File: src/rtl/ysyx_23060072_ex_stage.sv
// rtl/ysyx_23060072_ex_stage.sv - RV32E execute stage: single-cycle ALU, iterative mul/div, ex->lsu register
//
// Ports:
//   clk, rst_n                      clock, asynchronous active-low reset
//   valid_i, alu_op_i               instruction from decode and its ALU/M operation
//   alu_src_imm_i                   operand B = operand_imm_i when set, else operand_b_i
//   operand_a_i/_b_i/_imm_i         rs1, rs2, immediate
//   wb/store/load/LSU_signed/LSU_type/wb_addr _i   control passed through to the LSU stage
//   lsu_hold_i                      LSU busy: freeze the ex->lsu register
//   flush_i                         kill the instruction currently in EX
//   ex_hold_flag_o                  mul/div in progress, hold IF/ID
//   *_o (others)                    registered ex->lsu bundle, wb_data_o = execute result
module ysyx_23060072_ex_stage #(
    parameter int XLEN = 32,
    parameter int ITER = 32
) (
    input  logic            clk,
    input  logic            rst_n,
    input  logic            valid_i,
    input  logic [4:0]      alu_op_i,
    input  logic            alu_src_imm_i,
    input  logic            wb_flag_i,
    input  logic            store_flag_i,
    input  logic            load_flag_i,
    input  logic            LSU_signed_i,
    input  logic [1:0]      LSU_type_i,
    input  logic [4:0]      wb_addr_i,
    input  logic [XLEN-1:0] operand_a_i,
    input  logic [XLEN-1:0] operand_b_i,
    input  logic [XLEN-1:0] operand_imm_i,
    input  logic            lsu_hold_i,
    input  logic            flush_i,
    output logic            ex_hold_flag_o,
    output logic            wb_flag_o,
    output logic            store_flag_o,
    output logic            load_flag_o,
    output logic            LSU_signed_o,
    output logic [1:0]      LSU_type_o,
    output logic [4:0]      wb_addr_o,
    output logic [XLEN-1:0] wb_data_o,
    output logic [XLEN-1:0] operand_a_o,
    output logic [XLEN-1:0] operand_b_o,
    output logic [XLEN-1:0] operand_imm_o
);
    localparam int CW = $clog2(ITER);
    localparam logic [4:0] OP_ADD = 5'd0,  OP_SUB = 5'd1,  OP_SLL = 5'd2,  OP_SLT = 5'd3;
    localparam logic [4:0] OP_SLTU = 5'd4, OP_XOR = 5'd5,  OP_SRL = 5'd6,  OP_SRA = 5'd7;
    localparam logic [4:0] OP_OR = 5'd8,   OP_AND = 5'd9,  OP_MUL = 5'd10, OP_MULH = 5'd11;
    localparam logic [4:0] OP_MULHSU = 5'd12, OP_MULHU = 5'd13, OP_DIV = 5'd14, OP_DIVU = 5'd15;
    localparam logic [4:0] OP_REM = 5'd16, OP_REMU = 5'd17;

    typedef enum logic [1:0] {S_IDLE, S_BUSY, S_DONE} state_t;

    state_t            state;
    logic [CW-1:0]     cnt;
    logic [4:0]        md_op;
    logic [2*XLEN-1:0] acc;       // mul: {hi, multiplier/lo}; div: {remainder, dividend/quotient}
    logic [XLEN-1:0]   md_b;      // multiplicand or divisor magnitude
    logic              neg_q;     // negate product / quotient at the end
    logic              neg_r;     // negate remainder at the end
    logic              special;   // acc already holds the final signed result

    logic [XLEN-1:0]   src_b;
    logic [XLEN-1:0]   alu_res;
    logic              md_in;
    logic              md_start;
    logic              in_mul, a_signed, b_signed, a_neg, b_neg;
    logic [XLEN-1:0]   a_mag, b_mag;
    logic              div_zero, div_ovf;

    assign src_b    = alu_src_imm_i ? operand_imm_i : operand_b_i;
    assign md_in    = (alu_op_i >= OP_MUL) && (alu_op_i <= OP_REMU);
    assign md_start = valid_i && md_in && !flush_i;
    assign in_mul   = alu_op_i <= OP_MULHU;
    assign a_signed = (alu_op_i == OP_MUL) || (alu_op_i == OP_MULH) || (alu_op_i == OP_MULHSU)
                   || (alu_op_i == OP_DIV) || (alu_op_i == OP_REM);
    assign b_signed = (alu_op_i == OP_MUL) || (alu_op_i == OP_MULH)
                   || (alu_op_i == OP_DIV) || (alu_op_i == OP_REM);
    assign a_neg    = a_signed && operand_a_i[XLEN-1];
    assign b_neg    = b_signed && src_b[XLEN-1];
    assign a_mag    = a_neg ? -operand_a_i : operand_a_i;
    assign b_mag    = b_neg ? -src_b : src_b;
    assign div_zero = !in_mul && (src_b == '0);
    assign div_ovf  = ((alu_op_i == OP_DIV) || (alu_op_i == OP_REM))
                   && (operand_a_i == {1'b1, {(XLEN-1){1'b0}}}) && (src_b == '1);

    always_comb begin
        alu_res = operand_a_i + src_b;
        case (alu_op_i)
            OP_SUB:  alu_res = operand_a_i - src_b;
            OP_SLL:  alu_res = operand_a_i << src_b[4:0];
            OP_SLT:  alu_res = {{(XLEN-1){1'b0}}, $signed(operand_a_i) < $signed(src_b)};
            OP_SLTU: alu_res = {{(XLEN-1){1'b0}}, operand_a_i < src_b};
            OP_XOR:  alu_res = operand_a_i ^ src_b;
            OP_SRL:  alu_res = operand_a_i >> src_b[4:0];
            OP_SRA:  alu_res = $unsigned($signed(operand_a_i) >>> src_b[4:0]);
            OP_OR:   alu_res = operand_a_i | src_b;
            OP_AND:  alu_res = operand_a_i & src_b;
            default: alu_res = operand_a_i + src_b;
        endcase
    end

    // One iteration step: shift-add multiply or restoring divide.
    logic            md_is_mul;
    logic [XLEN:0]   mul_sum;
    logic [XLEN:0]   div_shl;
    logic            div_ge;
    logic [XLEN-1:0] div_sub;
    logic [2*XLEN-1:0] acc_next;

    assign md_is_mul = md_op <= OP_MULHU;
    assign mul_sum   = {1'b0, acc[2*XLEN-1:XLEN]} + (acc[0] ? {1'b0, md_b} : '0);
    assign div_shl   = {acc[2*XLEN-1:XLEN], acc[XLEN-1]};
    assign div_ge    = div_shl >= {1'b0, md_b};
    // Partial remainder stays below the divisor, so the low bits of the difference are exact.
    assign div_sub   = div_shl[XLEN-1:0] - md_b;

    always_comb begin
        if (md_is_mul)
            acc_next = {mul_sum, acc[XLEN-1:1]};
        else if (div_ge)
            acc_next = {div_sub, acc[XLEN-2:0], 1'b1};
        else
            acc_next = {div_shl[XLEN-1:0], acc[XLEN-2:0], 1'b0};
    end

    // Sign correction applied while in DONE.
    logic [2*XLEN-1:0] prod_c;
    logic [XLEN-1:0]   q_c, r_c, md_res, ex_res;

    assign prod_c = neg_q ? -acc : acc;
    assign q_c    = (neg_q && !special) ? -acc[XLEN-1:0] : acc[XLEN-1:0];
    assign r_c    = (neg_r && !special) ? -acc[2*XLEN-1:XLEN] : acc[2*XLEN-1:XLEN];

    always_comb begin
        md_res = q_c;
        case (md_op)
            OP_MUL:                      md_res = prod_c[XLEN-1:0];
            OP_MULH, OP_MULHSU, OP_MULHU: md_res = prod_c[2*XLEN-1:XLEN];
            OP_REM, OP_REMU:             md_res = r_c;
            default:                     md_res = q_c;
        endcase
    end

    assign ex_res = md_in ? md_res : alu_res;

    always_ff @(posedge clk or negedge rst_n) begin
        if (!rst_n) begin
            state   <= S_IDLE;
            cnt     <= '0;
            md_op   <= '0;
            acc     <= '0;
            md_b    <= '0;
            neg_q   <= 1'b0;
            neg_r   <= 1'b0;
            special <= 1'b0;
        end else if (flush_i) begin
            state <= S_IDLE;
            cnt   <= '0;
        end else begin
            case (state)
                S_IDLE: begin
                    if (md_start) begin
                        md_op   <= alu_op_i;
                        cnt     <= '0;
                        neg_q   <= a_neg ^ b_neg;
                        neg_r   <= a_neg;
                        special <= div_zero || div_ovf;
                        if (div_zero) begin
                            acc   <= {operand_a_i, {XLEN{1'b1}}};
                            state <= S_DONE;
                        end else if (div_ovf) begin
                            acc   <= {{XLEN{1'b0}}, 1'b1, {(XLEN-1){1'b0}}};
                            state <= S_DONE;
                        end else begin
                            acc   <= in_mul ? {{XLEN{1'b0}}, b_mag} : {{XLEN{1'b0}}, a_mag};
                            md_b  <= in_mul ? a_mag : b_mag;
                            state <= S_BUSY;
                        end
                    end
                end
                S_BUSY: begin
                    acc <= acc_next;
                    cnt <= cnt + 1'b1;
                    if (cnt == CW'(ITER - 1))
                        state <= S_DONE;
                end
                S_DONE: begin
                    if (!lsu_hold_i)
                        state <= S_IDLE;
                end
                default: state <= S_IDLE;
            endcase
        end
    end

    assign ex_hold_flag_o = !flush_i && (((state == S_IDLE) && valid_i && md_in) || (state == S_BUSY));

    logic capture;
    assign capture = valid_i && !flush_i && (!md_in || (state == S_DONE));

    always_ff @(posedge clk or negedge rst_n) begin
        if (!rst_n) begin
            wb_flag_o     <= 1'b0;
            store_flag_o  <= 1'b0;
            load_flag_o   <= 1'b0;
            LSU_signed_o  <= 1'b0;
            LSU_type_o    <= '0;
            wb_addr_o     <= '0;
            wb_data_o     <= '0;
            operand_a_o   <= '0;
            operand_b_o   <= '0;
            operand_imm_o <= '0;
        end else if (!lsu_hold_i) begin
            wb_flag_o     <= capture && wb_flag_i;
            store_flag_o  <= capture && store_flag_i;
            load_flag_o   <= capture && load_flag_i;
            LSU_signed_o  <= capture && LSU_signed_i;
            LSU_type_o    <= capture ? LSU_type_i : 2'b0;
            wb_addr_o     <= capture ? wb_addr_i : 5'b0;
            wb_data_o     <= capture ? ex_res : '0;
            operand_a_o   <= capture ? operand_a_i : '0;
            operand_b_o   <= capture ? operand_b_i : '0;
            operand_imm_o <= capture ? operand_imm_i : '0;
        end
    end
endmodule

File: config.mk
export PLATFORM = asap7
export DESIGN_NAME = ysyx_23060072_ex_stage
export DESIGN_NICKNAME = d
export VERILOG_FILES = /design/src/rtl/ysyx_23060072_ex_stage.sv
export SDC_FILE = /design/constraint.sdc
export NUM_CORES = 2
export LEC_CHECK = 0
export CELL_PAD_IN_SITES_DETAIL_PLACEMENT = 1
export CELL_PAD_IN_SITES_GLOBAL_PLACEMENT = 1
export CORE_MARGIN = 1
export CORE_UTILIZATION = 40
export CORNER = WC
export DETAILED_ROUTE_END_ITERATION = 10
export DONT_BUFFER_PORTS = 1
export GPL_TIMING_DRIVEN = 0
export PLACE_DENSITY_LB_ADDON = 0.1
export SLEW_MARGIN = 10
export SYNTH_ARGS = -nofsm -noshare
export SYNTH_HDL_FRONTEND = slang
export SYNTH_SLANG_ARGS = --single-unit
File: constraint.sdc
# times in ps, capacitances in fF
create_clock -name clk -period 2160 [get_ports clk]
set_clock_uncertainty 5 [all_clocks]
set_input_delay 108 -clock clk [delete_from_list [all_inputs] [get_ports clk]]
set_output_delay 108 -clock clk [all_outputs]
set_load 1 [all_outputs]
==> results.md <==
- A synthesized cell averages about 0.12 um2.
- The post-CTS clock slew at the launch and capture registers of the worst setup and hold paths is 23 ps.
- The worst setup path is launched from a register.
- The number of cells produced by synthesis is 4,352.
- The final layout contains routed wiring with a total length of 24.1 mm.
- In this run the critical register-to-register path is captured at acc[49].
- The worst-case IR drop observed on VDD is 0.594 mV.
- After detailed routing, the number of vias per cell comes to 9.61.
- The minimum clock period after layout is approximately 1300 ps.
- After floorplanning, the core was divided into 132 placement rows.
- Once placement finished, the instance area stood at around 540 um2.
- The finished layout holds 5,121 standard cells, fillers aside.
- The final sum of negative setup slack is 0 ps.
- The top cell types in the final layout, fill and taps aside, are BUFx2, AO21x1, XNOR2x2.
- The mean routed wirelength per cell is 4.71 um.
- Following the worst setup path forward leads to its endpoint at acc[49].
- The total of max-cap violations is 0.
- The number of warnings printed during yosys synthesis is 1.
- The final max-slew violation count is 116.
- The count of buffers added on input and output ports is 0.
- The achievable frequency is 0.768 GHz.
- In this run the static leakage power is between 6000 and 7000 nW.
- The clock reaches the later pin of the worst-skew pair after 145 ps.
- The share of the clock period used by the worst path after layout is between 60 and 70%.
- For this run, the detailed router's first-pass iteration total came to 6.
- The number of remaining DRC errors is 0.
- The peak per-stage delay on the critical path is 118 ps.
- In the synthesized netlist the dominant register cell turns out to be DFFASRHQNx1.
- The tree is rooted in a BUFx8.
- In this run the number of H-tree levels came out at 1.
- Entering global routing, the biggest net connects 113 pins.
- The net count of the finished layout is 4,900.
- The final reports fail on slew limit.
- The starting density of the core is 40.3%.
- STA puts the critical path data arrival time at ~1400 ps.
- The kind of critical path is reg -> reg.
- The depth of the worst register-to-register path is 20.
- The largest individual stage delay along the critical path comes from the cell DFFASRHQNx1.
- The global routing usage on M3 is between 40% and 50%.
- The total die area is 0.00143 mm2.
- The tightest hold path in the finished design has a slack of 9.61 ps.
- The largest fanout on the critical path is 10.
- The area of the mapped netlist is 514 um2.
- After synthesis, the cell types taking the most area are DFFASRHQNx1, XNOR2x2, AO21x1.
- Global routing used 19.3% of the available tracks across all layers.
- The finished cells cover 556 um2.
- The top cell type by area accounts for 18.4% of the synthesized area.
- Clock tree synthesis inserted a total of 20 buffers.
- The start of the worst register-to-register path is acc[0].
- Hold repair after CTS inserted 152 buffers.
- The floorplan step defined a core boundary enclosing 0.00128 mm2.
- The endpoint class of the critical path is a register.
- The number of vias in the routed layout is 49,200.
- The count of placed standard cells including taps is approximately 5,000.
- The most critical setup path has its startpoint at acc[0].
- The clock passes through at most 3 buffers.
- Traced cell by cell, the critical path runs through BUFx2, BUFx2, BUFx2, BUFx2, BUFx2, BUFx2, OR2x2, FAx1, INVx1, AO21x1, AO221x1, OA211x2, OR2x2, AO21x1, OA21x2, XNOR2x2, AO221x1, AO21x1, OA211x2, BUFx2.
- Overall power consumption after layout is estimated at approximately 0.77 mW.
- The congestion estimate from routability-driven global placement came to about 0.73.
- The measured slew at the worst slew-check pin is 459 ps.
- The number of global-route vias before repair is 41,700.
- The global-route wire length before repair is between 30 and 40 mm.
- The DRC violation total after the first TritonRoute iteration is 1,300.
- The total count of hold-check failures in the final report is 0.
- The remaining antenna violation count is 0.
- The die width is 37.9 um.
- For this run, global-route usage on M2 was measured as a little under two fifths.
- The placed wire-length estimate after detailed placement is a little under 20 mm.
- Compared with the post-synthesis result, the final layout area differs by 8.03%.
- The aggregate global routing overflow is 0.
- The classification of the worst-slack hold path is in -> async.
- Across all register-to-register paths, the minimum setup slack is 857 ps.
- The total setup violations reported at the end of the flow is 0.
- The peak-usage layer in the global routing report is M3.
- The most numerous cell type found on the critical path is BUFx2.
- The sequential-to-total area share from yosys stat is 18.4%.
- The largest total area in the synthesized netlist belongs to DFFASRHQNx1.
- The power density of the placed cells is 1380 mW/mm2.
- Once the clock tree was built, the setup fixing pass inserted 0 buffers.
- The filler cells instantiated in the layout total 8,719.
- The run finished, with violations left.
- The library cell used most frequently in the layout, excluding fill and tap cells, is BUFx2.
- After synthesis the netlist holds a flip-flop and latch count of 250.
- The clock sink total is 250.
- In this run, post-CTS repair resized a total of 0 instances.
- Measured against its own limit, the worst slew margin works out to -43.5%.
- The worst path required time is 2284 ps.
- The netlist uses between 40 and 50 different library cells.
- Cells with a size suffix above 1 make up 42.7% of the layout.
- Setup repair after global routing left no endpoint under its margin.
- For this run, asynchronously set or reset flops after synthesis account for 100%.
- The I/O pin count is 258.
- The M4 demand-to-capacity share in global routing is 5.53%.
- Measured along the y axis, the die boundary spans 37.9 um.
- The number of antenna diodes is 0.
- The TritonCTS clock tree is done.
sequential cells by signal, summed over array words and instances, names as in the netlist, 2 cells and up:
register       cells
LSU_type_o         2
acc               64
cnt                5
md_b              32
md_op              5
operand_a_o       32
operand_b_o       32
operand_imm_o     32
state              2
wb_addr_o          5
wb_data_o         32
per-layer routing:
metal	vias up	wire [um]
M7	-	52
M6	8	19
M5	22	1360
M4	635	2550
M3	4026	12400
M2	28300	7750
M1	16200	-
cell usage after synthesis (all sizes together) (82+ instances only):
master,number
AO21,573
BUF,449
XNOR2,345
AND2,342
INV,311
DFFASRHQN,250
OA21,190
OA211,185
AND3,182
NAND2,156
OR3,135
AO22,132
NOR2,130
AO221,127
OR2,116
MAJ,101
AOI21,95
OAI21,82
power by group:
group	internal [mW]	switching (mW)	total [mW]
Combinational	0.254	0.285	0.544
Clock	0.0549	0.0497	0.105
Sequential	0.104	0.0136	0.118
Total	0.412	0.348	0.767
critical path, delay by kind of cell (launching register included):
kind / cells / cell delay (ps)
compound gates: 8 / 384
xor+xnor: 1 / 43
fa+ha+maj: 1 / 64
buf+inv: 8 / 539
flops: 1 / 118
simple gates: 2 / 111
cell families (layout without fill, tap and decap cells):
logic type	count (synthesis)	count (layout)	synth area share (%)
DFF	250	250	18.4
other	1	250	0.00851
buffers and inverters	760	949	9.20
and+or+nand+nor	1254	1254	22.2
AOI/OAI and AO/OA	1582	1582	34.9
adders and majority gates	106	106	2.78
xor gates and xnor gates	399	399	12.4
worst min-delay path by stage:
stage          cells after the start              start                end  slack (ps)
2_1_floorplan                      0              rst_n       LSU_signed_o          75
3_3_place_gp                       1           md_op[3]           md_op[3]          89
3_5_place_dp                       0              rst_n    operand_b_o[29]          78
4_1_cts                            3  operand_imm_i[10]  operand_imm_o[10]           2
5_1_grt                            3  operand_imm_i[11]  operand_imm_o[11]           3
6_report                           1              rst_n     operand_b_o[6]          10
per-stage QoR:
stage | worst slack (ps) | utilization [%]
finish | 857 | 43.5
global route | 848 | 43.5
CTS | 873 | 43.5
detailed placement | 886 | 42.0
global placement | 886 | 41.9
floorplan | 1114 | -
cell type report:
| type | count | area (um2) | area share, % |
|---|---|---|---|
| clock inverters | 9 | 1.95 | 0.352 |
| well taps | 331 | 9.65 | 1.74 |
| inverters | 311 | 13.6 | 2.45 |
| tie cells | 250 | 10.9 | 1.97 |
| plain buffers | 449 | 33.7 | 6.07 |
| repair buffers | 154 | 12.0 | 2.15 |
| clock buffers | 26 | 6.85 | 1.23 |
| multi-input cells | 3341 | 372 | 67.0 |
| flip-flops and latches | 250 | 94.8 | 17.1 |
Note: power is estimated with default switching activity, not from simulation.
